==> config.mk <==
export PLATFORM = ihp-sg13g2
export DESIGN_NAME = cla_operand_stage
export DESIGN_NICKNAME = d
export VERILOG_FILES = /design/src/rtl/cla_operand_stage.sv
export SDC_FILE = /design/constraint.sdc
export NUM_CORES = 1
export LEC_CHECK = 0
export ABC_AREA = 1
export BUFFER_PORTS_ARGS = -buffer_cell sg13g2_buf_4
export CORE_MARGIN = 20
export CORE_UTILIZATION = 60
export CTS_CLUSTER_SIZE = 4
export DETAILED_ROUTE_END_ITERATION = 8
export PLACE_DENSITY = 0.95
export REMOVE_ABC_BUFFERS = 1
export SLEW_MARGIN = 15
export SYNTH_ARGS = -nofsm -noshare
export SYNTH_HDL_FRONTEND = slang
export SYNTH_SLANG_ARGS = --single-unit
==> constraint.sdc <==
create_clock -name clk -period 2 [get_ports clk]
set_input_delay 0.2 -clock clk [delete_from_list [all_inputs] [get_ports clk]]
set_output_delay 0.2 -clock clk [all_outputs]
set_load 0.02 [all_outputs]
==> src/rtl/cla_operand_stage.sv <==
// -----------------------------------------------------------------------------
// cla_operand_stage
//   Registered valid/ready input stage feeding an N-bit carry lookahead adder.
//   Operand pairs (a, b, c_in) are captured from the producer and presented,
//   held stable, on the m_* outputs. The adder's a/b/c_in connect straight to
//   m_a/m_b/m_c_in. A 2-entry skid buffer (main + skid) absorbs back-pressure
//   so that s_ready comes from a register and full throughput is kept.
//
// Ports
//   clk      in   1  single clock, rising edge
//   rst_n    in   1  synchronous active-low reset (priority over everything)
//   flush    in   1  synchronous discard of all buffered operands
//   s_valid  in   1  producer: operand pair valid
//   s_ready  out  1  stage can accept (registered)
//   s_a      in   N  operand A
//   s_b      in   N  operand B
//   s_c_in   in   1  carry-in
//   m_valid  out  1  operands presented to the adder are valid
//   m_ready  in   1  consumer accepts the adder result this cycle
//   m_a      out  N  operand A to adder
//   m_b      out  N  operand B to adder
//   m_c_in   out  1  carry-in to adder
// -----------------------------------------------------------------------------
module cla_operand_stage #(
   parameter int N = 8
) (
   input  logic         clk,
   input  logic         rst_n,
   input  logic         flush,
   input  logic         s_valid,
   output logic         s_ready,
   input  logic [N-1:0] s_a,
   input  logic [N-1:0] s_b,
   input  logic         s_c_in,
   output logic         m_valid,
   input  logic         m_ready,
   output logic [N-1:0] m_a,
   output logic [N-1:0] m_b,
   output logic         m_c_in
);

   // The downstream adder is built from 4-bit lookahead groups.
   generate
      if ((N % 4 != 0) || (N < 4)) begin : g_bad_width
         $fatal(1, "cla_operand_stage: N must be a multiple of 4 and at least 4");
      end
   endgenerate

   localparam int W = 2 * N + 1;

   // Encoding chosen so that bit 1 is m_valid and bit 0 is "not ready":
   // both handshake outputs come straight from state flops.
   typedef enum logic [1:0] {
      EMPTY = 2'b00,
      BUSY  = 2'b10,
      FULL  = 2'b11
   } state_t;

   state_t         state_q, state_d;
   logic [W-1:0]   main_q, main_d;
   logic [W-1:0]   skid_q, skid_d;
   logic [W-1:0]   in_pair;

   assign in_pair = {s_a, s_b, s_c_in};

   always_ff @(posedge clk) begin
      if (!rst_n) begin
         state_q <= EMPTY;
         main_q  <= '0;
         skid_q  <= '0;
      end else begin
         state_q <= state_d;
         main_q  <= main_d;
         skid_q  <= skid_d;
      end
   end

   always_comb begin
      state_d = state_q;
      main_d  = main_q;
      skid_d  = skid_q;

      case (state_q)
         EMPTY: begin
            if (s_valid) begin
               main_d  = in_pair;
               state_d = BUSY;
            end
         end
         BUSY: begin
            if (s_valid && m_ready) begin
               main_d = in_pair;
            end else if (s_valid) begin
               // Consumer stalled: park the newer pair behind main.
               skid_d  = in_pair;
               state_d = FULL;
            end else if (m_ready) begin
               state_d = EMPTY;
            end
         end
         FULL: begin
            if (m_ready) begin
               main_d  = skid_q;
               state_d = BUSY;
            end
         end
         default: begin
            state_d = EMPTY;
         end
      endcase

      // Flush only empties the buffer; data registers may keep stale values,
      // and any pair accepted this cycle is dropped.
      if (flush) begin
         state_d = EMPTY;
      end
   end

   assign m_valid = state_q[1];
   assign s_ready = ~state_q[0];
   assign {m_a, m_b, m_c_in} = main_q;

endmodule
# Yosys cells after proc, flatten, opt, wreduce, memory -nomap -nowiden
# Cells that the tools add are included.
[op_classes]
multipliers = 0
div = 0
n_lt_le_gt_ge = 0
n_reduce_logical = 7
n_addsub = 0
n_mux = 10
n_eq_ne = 7
n_bitwise = 3
shift = 0
[op_table]
columns = ["cell", "n"]
rows = [
  ["$mux 17", 3],
  ["$pmux 17 s3", 1],
  ["$mux 2", 5],
  ["$ne 2x2->1 const B", 4],
  ["$reduce_and 4->1", 2],
  ["$pmux 2 s3", 1],
  ["$eq 2x2->1 const B", 2],
  ["$ne 3x3->1 const B", 1],
  ["$not 1->1", 3],
  ["$reduce_and 3->1", 1],
  ["$reduce_bool 3->1", 1],
  ["$logic_not 2->1", 1],
  ["$reduce_or 2->1", 1],
  ["$logic_and 1x1->1", 1],
]
[totals]
regBits = 36
latch_bits = 0
wordCells = 30
ramBits = 0
rom_bits = 0
n_memories = 0
input_bits = 22

# Depth between registers and ports, before layout
# Gate-level depths: netlist of run 1.
[logic_depth]
depth_word = 4
mapped_depth = 8
ltp_nobuf = 7

# Least setup slack after synthesis of run 1
# No wires, ideal clock.
[synth_timing]
path_type = "reg-to-reg"
from = "register state_q[1]"
to = "register skid_q[10]"
setup_ns = 0.128
arrival_time_ns = 0.871
slack_ns = 1.001
n_path_buf = 2
stages_incl_launch_ff = 7
cell_sequence = "dfrbpq_1 > buf_8 > nand2b_2 > nor2_2 > buf_2 > nor2_1 > nor3_2"
[synth_between]
elab_chain_len = 2
[synth_rtl]
columns = ["element", "line", "text"]
rows = [
  ["start, declared", "59", "state_t state_q, state_d;"],
  ["start signal, assigned", "72", "state_q <= state_d;"],
  ["$eq 2x2->1", "83", "case (state_q)"],
  ["$reduce_and 3->1 (no source line)", "--", ""],
  ["end signal, assigned", "74", "skid_q <= skid_d;"],
  ["end, declared", "61", "logic [W-1:0] skid_q, skid_d;"],
]
# Every way passes these cells.
# A chain may end at the register's enable or synchronous reset.

# Worst setup path after layout of run 1
[layout_timing]
from = "register state_q[1]"
to = "register main_q[4]"
[layout_between]
elab_chain_len = 3
word_cells_on_any_way = 9
cone_classes = "eq/ne: 5; mux: 1; reduce/logical: 3"
[layout_rtl]
columns = ["element", "line", "text"]
rows = [
  ["$eq 2x2->1 or $logic_not 2->1 (tied branches)", "83", ""],
  ["$ne 2x2->1 (no source line) or $reduce_bool 3->1 (tied branches)", "--", ""],
  ["$reduce_and 4->1 (no source line)", "--", ""],
  ["end signal, assigned", "73", "main_q <= main_d;"],
  ["end, declared", "60", "logic [W-1:0] main_q, main_d;"],
]
# Parallel ways exist; a longest one is shown, timed or not.

==> results_dict.tcl, run 1 <==
set metrics [dict create \
    drt-metal2-wl_um 3850 \
    path_cells "buf_1 -> nand2_2 -> nand2_2 -> nand2_2 -> buf_1 -> buf_1 -> nand2_1 -> nand2_1 -> nor2b_1" \
    seq_power_share 0.670 \
    skew_ns 0.00438 \
    power_switching_share 0.172 \
    cp.arrival_ns 1.41 \
    ios 41 \
    insertedDiodeCount 0 \
    cts_hold_buf 0 \
    vias 1801 \
    dp_hpwl_um 5400 \
    setup_viol 0 \
    critPathBufInv 3 \
    hold_end "skid_q[13]" \
    cts-buffers-inserted 9 \
    rrSetupSlack_ns 0.69 \
    grt_max_degree 9 \
    ff2ff_path_depth 9 \
    via_per_inst 4.93 \
    n_fill_cell 258 \
    p_leak_nw 106 \
    grt_pass1_wl_um 10700 \
    fin_cells 365 \
    overflow 0 \
    routed_wl_um 6630 \
    register_area_sq_mm 0.00176 \
    dieArea_sq_mm 0.0140 \
    synth_cell_type_count 19 \
    crit_type "reg -> reg" \
    clock_power_share 0.218 \
    drc 0 \
    yosysWarningCount 1 \
    fin_crit_ns 1.31 \
    taps 0 \
    final_hold_viol_count 0 \
    root_buffer "buf_4" \
    synthTopCellsByArea "dfrbpq_1 (48%), nor2_1 (10%), nand2_1 (10%), nor2b_1 (8.6%), inv_1 (5.4%)" \
    period_share 0.656 \
    startpoint "state_q[1]" \
    powerDensity_mw_per_mm2 327 \
    die_w_um 118 \
    cts.htree.levels 3 \
    wire_per_inst_um 18.2 \
    syn-cell-area_sq_mm 0.00370 \
    cts_setup_buffers 0 \
    setup_slack_ns 0.689 \
    critPathTopFamily "simple AND/OR/NAND/NOR gates" \
    internal-power_w 0.00126 \
    start_util 0.625 \
    fmax_ghz 0.763 \
    min_path_cells 3 \
    maxCapViolCount 0 \
    ant_nets 0 \
    rsz0062_at_grt "no" \
    fin_setup_tns_ns 0 \
    drive_above_1_share 0.184 \
    end_kind "flop" \
    r2r_start "state_q[1]" \
    synth_top_cell_area_share 0.477 \
    synth.avg_cell_area_sq_um 13.7 \
    preCtsSetupSlack_ns 0.719 \
    io_buffer_count 40 \
    ir_drop_v 0.00241 \
    drv_slew 0 \
    r2r-end "main_q[4]" \
    grt_pass1_vias 1818 \
    clock_latency_ns 0.22 \
    tightest_slew_ns 0.235 \
    cts_buffer_depth 2 \
    dpl.cell_count 352 \
    area_growth_pct 26.4 \
    required_ns 2.10 \
    clkSinkCount 36 \
    ctsResizeCount 0 \
    hp-class "in -> reg" \
    gp_congestion 0.473 \
    final_nets 385 \
    dr.pass1.iters 4 \
    max_stage_delay_ns 0.20 \
    p_switching_w 0.000263 \
    setup.worst_path.start_class "flop" \
    multi_input_area_sq_mm 0.00156 \
    die_h_um 118 \
    whs_ns 0.162 \
    status "finished clean" \
    cts.reportedPaths.clkPinSlew_ns 0.04 \
    yosysTopAreaCell "dfrbpq_1" \
    slew_headroom 0.906 \
    wl_metal3_um 2600 \
    drv_fanout 0 \
    seq_area_frac_synth 0.477 \
    synthCells 269 \
    core_area_sq_mm 0.00591 \
    slowest_stage "dfrbpq_1" \
    rows 20 \
    power_frac_comb 0.113 \
    hold_path_startpoint "s_a[4]" \
    wl_metal4_um 179 \
    cts_tree "done" \
    first_iter_violations 79 \
    ys_seq_elements 36 \
    antenna_found_initial 0 \
    crit_fanout 8 \
    grt_util_all_layers 0.0691 \
]
==> sequential cells by signal, summed over array words and instances (netlist names) <==
name and cells:
state_q 2, main_q 17, skid_q 17
==> worst register-to-register path: stages (launching register included) <==
cell      delay (ns)
dfrbpq_1        0.20
buf_1           0.15
nand2_2         0.16
nand2_2         0.08
nand2_2         0.08
buf_1           0.14
buf_1           0.16
nand2_1         0.07
nand2_1         0.07
nor2b_1         0.07
==> cell usage after synthesis <==
library cell / instances
nor2_1: 52
nand2_1: 51
inv_1: 37
dfrbpq_1: 36
nor2b_1: 35
a21oi_1: 18
nor3_2: 10
nor3_1: 8
buf_1: 4
nand2_2: 4
buf_2: 3
buf_8: 3
buf_4: 2
a21oi_2: 1
inv_4: 1
nand2b_1: 1
nand2b_2: 1
nor2_2: 1
tiehi: 1
==> final cells by class <==
class                           instances  area share
Tie cell                               36      0.0559
Multi-Input combinational cell        182       0.333
Clock inverter                          4     0.00466
Clock buffer                            9      0.0280
Sequential cell                        36       0.377
Inverter                               38      0.0454
Timing Repair Buffer                   60       0.155
==> layer usage <==
metal   part of all wire  vias to the layer above  global-route usage
Metal1                 -                      990                   -
Metal2              0.58                      773               0.196
Metal3              0.39                       38              0.0939
Metal4             0.027                        0                   0
Metal5                 0                        -                   0
==> layout by cell type, fill, tap and decap left out, drive strengths merged <==
| cell type | count |
|---|---|
| nor3 | 18 |
| a21oi | 19 |
| inv | 42 |
| nand2b | 2 |
| tiehi | 36 |
| dfrbpq | 36 |
| nor2b | 35 |
| nor2 | 53 |
| nand2 | 55 |
| buf | 69 |
==> power by group through the flow <==
stage                     clock, W  combinational (W)  sequential, W
after floorplan                  0          0.0000731        0.00105
after global placement           0           0.000167        0.00103
after detailed placement         0           0.000171        0.00103
after CTS                 0.000341           0.000172        0.00102
after global routing      0.000369           0.000190        0.00102
final                     0.000332           0.000172        0.00102
==> cells by family (layout without fill, tap and decap cells) <==
| kind of cell | count (synthesis) | count (layout) | synth area share |
|---|---|---|---|
| compound gates | 19 | 19 | 0.0481 |
| buf+inv | 50 | 111 | 0.0997 |
| flops | 36 | 36 | 0.477 |
| other cells | 1 | 36 | 0.00196 |
| simple gates | 163 | 163 | 0.373 |
==> per-stage QoR <==
step / utilization / total power [W] / area (sq um)
final: 0.790 / 0.00153 / 4670
after global routing: 0.790 / 0.00158 / 4670
after CTS: 0.790 / 0.00154 / 4670
after detailed placement: 0.764 / 0.00121 / 4520
after global placement: 0.764 / 0.00120 / 4520
after floorplan: - / 0.00112 / 3790
==> how the worst max path moves through the flow <==
stage / end / slack [ns] / cells past startpoint
after floorplan: main_q[0] / 0.76 / 4
after global placement: main_q[4] / 0.80 / 9
after detailed placement: main_q[16] / 0.72 / 9
after CTS: main_q[4] / 0.69 / 9
after global routing: main_q[4] / 0.55 / 9
final: main_q[4] / 0.69 / 9
Power figures use the tool's default switching activity.
==> inputs of run 2 (changes only) <==
Settings changed: ABC_AREA 1 to 0, CORE_UTILIZATION 60 to 50, PLACE_DENSITY 0.95 to 0.89.
Clock period 2 ns to 1.2 ns, I/O delays scaled along.
==> results_dict.tcl, run 2 <==
set metrics [dict create \
    final_common_cell "buf_4" \
    min_path_cells 3 \
    clock_latency_ns 0.23 \
    skew_ns 0.00423 \
    cts.htree.levels 3 \
    first_iter_violations 66 \
    syn-cell-area_sq_mm 0.00340 \
    gp_congestion 0.493 \
    grt_max_degree 9 \
    wire_per_inst_um 24.4 \
    status "finished clean" \
    crit_type "reg -> reg" \
    fin_crit_ns 1.11 \
    dieArea_sq_mm 0.0150 \
    vias 1579 \
    overflow 0 \
    setup_viol 0 \
    cts_buffer_depth 2 \
    slew_headroom 0.917 \
    rsz0062_at_grt "no" \
    grt_util_all_layers 0.0664 \
    drt-metal2-wl_um 4250 \
    via_per_inst 5.58 \
    routed_wl_um 6910 \
    powerDensity_mw_per_mm2 574 \
    wl_metal3_um 2550 \
    ios 41 \
    cts.reportedPaths.clkPinSlew_ns 0.04 \
    final_nets 303 \
    grt_pass1_vias 1618 \
    reg.largest.list "main_q x17, skid_q x17, state_q x2" \
    period_share 0.926 \
    yosysTopAreaCell "dfrbpq_1" \
    ant_nets 0 \
    tightest_slew_ns 0.207 \
    fin_setup_tns_ns 0 \
    synth-main-ff-cell "dfrbpq_1" \
    cts_hold_buf 0 \
    post-synth-top-count-cell "dfrbpq_1" \
    final_hold_viol_count 0 \
    p_leak_nw 161 \
    ys_seq_elements 36 \
    taps 0 \
    cts_tree "done" \
    wl_metal4_um 111 \
    drv_slew 0 \
    grt_pass1_wl_um 10900 \
    setup.worst_path.start_class "flop" \
    synthTopCellsByArea "dfrbpq_1 (52%), a21oi_1 (9.3%), mux2_1 (9.1%), a21o_1 (6.3%), o21ai_1 (4.8%)" \
    io_buffer_count 40 \
    dp_hpwl_um 5530 \
    dpl.cell_count 270 \
    ctsResizeCount 0 \
    maxCapViolCount 0 \
    die_w_um 122 \
    root_buffer "buf_4" \
    required_ns 1.31 \
    antenna_found_initial 0 \
    layout_common_cells "buf_4 (49), dfrbpq_1 (36), tiehi (36)" \
    synth.avg_cell_area_sq_um 18.1 \
    ir_drop_v 0.00512 \
    drc 0 \
    drv_fanout 0 \
    hp-class "in -> reg" \
    yosysWarningCount 1 \
    insertedDiodeCount 0 \
    die_h_um 122 \
    synthCells 188 \
    crit_fanout 7 \
    cts-buffers-inserted 9 \
    start_util 0.522 \
    drive_above_1_share 0.184 \
    rows 21 \
    dr.pass1.iters 4 \
    end_kind "flop" \
    synthTopCellsByCount "dfrbpq_1 (36), a21oi_1 (35), nand2_1 (18), o21ai_1 (18)" \
    area_growth_pct 27.6 \
    clkSinkCount 36 \
    fmax_ghz 0.900 \
    synth_cell_type_count 20 \
    synth_top_cell_area_share 0.518 \
    fin_cells 283 \
    cp.arrival_ns 1.22 \
    core_area_sq_mm 0.00652 \
    ff2ff_path_depth 4 \
    seq_area_frac_synth 0.518 \
    cts_setup_buffers 0 \
]
## run 2: cell types whose count changed in the layout (fill, tap and decap cells not counted), moves of 17 or more
cell     previous run  this run
nor2_1             52         1
nor2b_1            35         0
inv_1              41         7
nand2_1            51        18
o21ai_1             0        18
a21o_1              0        17
a21oi_1            18        35
mux2_1              0        17
nand3_1             0        17
## run 2: worst paths after layout
kind              startpoint         to  slack, ns
hold reg to reg    skid_q[2]  skid_q[2]       0.31
setup reg to reg  state_q[0]  main_q[0]       0.09
setup / recovery  state_q[0]  main_q[0]       0.09
hold / removal        s_b[3]  skid_q[4]       0.07
## run 2: final cells by class
type / count / area [sq um]
clock inverters: 4 / 21.8
repair buffers: 64 / 755
flip-flops and latches: 36 / 1760
multi-input cells: 131 / 1390
fillers: 331 / 2180
tie cells: 36 / 261
inverters: 3 / 16.3
clock buffers: 9 / 131
## run 2: report_power, final
part	total [W]	internal (W)	switching, W
Clock	0.000573	0.000284	0.000288
Sequential	0.00169	0.00167	0.0000157
Combinational	0.000232	0.000110	0.000122
Total	0.00249	0.00207	0.000426
## run 2: kinds of logic after synthesis
family | synth area share
AOI/OAI and AO/OA | 0.205
buffers and inverters | 0.0704
DFF | 0.518
muxes | 0.0965
other | 0.00213
and+or+nand+nor | 0.108
## run 2: critical path: stages (launching register included)
cell,delay (ns)
dfrbpq_1,0.26
mux2_2,0.20
and3_1,0.21
buf_1,0.18
a21o_1,0.14
## run 2: through the flow
step	power [W]	setup WS [ns]	util	hold slack, ns	area (sq um)
floorplan	0.00180	-0.206	-	0.218	3430
global placement	0.00193	0.171	0.643	0.294	4190
detailed placement	0.00194	0.116	0.643	0.299	4190
CTS	0.00250	0.100	0.666	0.0643	4340
global route	0.00257	0.00852	0.666	0.0593	4340
finish	0.00249	0.0890	0.666	0.0706	4340
## run 2: metal layers
metal,global-route usage,part of all wire,up-vias
Metal4,0,0.016,0
Metal2,0.194,0.62,714
Metal1,-,-,842
Metal3,0.0859,0.37,23
Metal5,0,0,-
==> inputs of run 3 (changes only) <==
Settings changed: CAP_MARGIN set to 20, CORE_UTILIZATION 50 to 51, CTS_BUF_LIST set to sg13g2_buf_2, HOLD_SLACK_MARGIN set to 0.02, PLACE_DENSITY 0.89 to 0.9.
==> results_dict.tcl, run 3 (synthesis gave the netlist of run 2 again) <==
set metrics [dict create \
    antenna_found_initial 0 \
    powerDensity_mw_per_mm2 539 \
    ir_drop_v 0.00649 \
    fin_setup_tns_ns 0 \
    power_frac_comb 0.099 \
    critPathBufInv 1 \
    die_h_um 122 \
    end_kind "flop" \
    cts_setup_buffers 0 \
    layout_common_cells "buf_4 (40), dfrbpq_1 (36), tiehi (36)" \
    cts.htree.levels 3 \
    clkSinkCount 36 \
    max_stage_delay_ns 0.25 \
    root_buffer "buf_2" \
    critPathTopFamily "flip-flops" \
    final_hold_viol_count 0 \
    multi_input_area_sq_mm 0.00139 \
    cts-buffers-inserted 9 \
    ant_nets 0 \
    dieArea_sq_mm 0.0148 \
    dp_hpwl_um 5050 \
    status "finished clean" \
    overflow 0 \
    n_fill_cell 289 \
    core_area_sq_mm 0.00613 \
    drc 0 \
    required_ns 1.32 \
    final_nets 306 \
    crit_type "reg -> reg" \
    p_leak_nw 140 \
    rows 20 \
    slowest_stage "dfrbpq_1" \
    wl_metal3_um 2620 \
    grt_pass1_vias 1690 \
    wl_metal4_um 206 \
    io_buffer_count 40 \
    fin_cells 286 \
    drive_above_1_share 0.185 \
    grt_util_all_layers 0.0638 \
    reg.largest.list "main_q x17, skid_q x17, state_q x2" \
    crit_fanout 8 \
    cp.arrival_ns 1.18 \
    grt_max_degree 9 \
    cts.reportedPaths.clkPinSlew_ns 0.06 \
    clock_power_share 0.182 \
    first_iter_violations 77 \
    vias 1569 \
    period_share 0.880 \
    die_w_um 122 \
    seq_power_share 0.719 \
    drv_slew 0 \
    via_per_inst 5.49 \
    rrSetupSlack_ns 0.14 \
    power_w 0.00233 \
    area_growth_pct 27.4 \
    maxCapViolCount 0 \
    gp_congestion 0.484 \
    cts_tree "done" \
    start_util 0.555 \
    startpoint "state_q[0]" \
    setup.worst_path.start_class "flop" \
    path_cells "mux2_2 -> and3_1 -> buf_2 -> a21o_1" \
    dpl.cell_count 271 \
    r2r_start "state_q[0]" \
    drv_fanout 0 \
    taps 0 \
    rsz0062_at_grt "no" \
    slew_headroom 0.926 \
    drt-metal2-wl_um 3410 \
    internal-power_w 0.00194 \
    ctsResizeCount 0 \
    dr.pass1.iters 4 \
    wire_per_inst_um 21.8 \
    setup_viol 0 \
    skew_ns 0.00572 \
    power_switching_share 0.171 \
    routed_wl_um 6240 \
    final_common_cell "buf_4" \
    clock_latency_ns 0.25 \
    fin_crit_ns 1.06 \
    tightest_slew_ns 0.186 \
    register_area_sq_mm 0.00176 \
    cts_buffer_depth 2 \
    grt_pass1_wl_um 10200 \
    insertedDiodeCount 0 \
    fin_util 0.707 \
    hp-class "in -> reg" \
    hold_path_startpoint "s_b[3]" \
    ios 41 \
    p_switching_w 0.000399 \
    fmax_ghz 0.947 \
]
run 3: power groups by stage:
stage	Sequential, W	Clock, W	Combinational [W]
global placement	0.00170	0	0.000223
CTS	0.00168	0.000443	0.000229
floorplan	0.00172	0	0.0000826
finish	0.00168	0.000425	0.000231
detailed placement	0.00171	0	0.000227
global route	0.00168	0.000486	0.000255
run 3: worst paths after layout:
path | endpoint | cells after the start
max | main_q[9] | 4
max reg2reg | main_q[9] | 4
min reg2reg | skid_q[16] | 2
min | skid_q[4] | 3
run 3: metal layers:
metal   vias up  global-route usage  part of all wire
Metal4        0             0.00359             0.033
Metal2      688               0.164              0.55
Metal1      847                   -                 -
Metal3       34              0.0961              0.42
Metal5        -                   0                 0
run 3: layout make-up:
class | count | area share
clock inverter | 4 | 0.00503
inverter | 3 | 0.00377
sequential | 36 | 0.407
tie | 36 | 0.0603
clock buffer | 9 | 0.0188
multi-input combinational | 131 | 0.321
timing repair buffer | 67 | 0.184
run 3: repair_timing:
action	4_1_cts	5_1_grt
hold buffers	0	2
endpoints found under the hold margin	0	2
endpoints found under the setup margin	0	0
run 3: worst min-delay path: stages:
cell	delay, ns
buf_4	0.06
nand3_1	0.03
a21oi_1	0.05
run 3: metrics by stage:
| step | setup slack [ns] | instance area (sq um) | hold slack, ns |
|---|---|---|---|
| final | 0.144 | 4330 | 0.0490 |
| after global routing | 0.0908 | 4330 | 0.0204 |
| after CTS | 0.145 | 4300 | 0.0331 |
| after detailed placement | 0.170 | 4200 | 0.298 |
| after global placement | 0.222 | 4200 | 0.294 |
| after floorplan | -0.206 | 3430 | 0.218 |
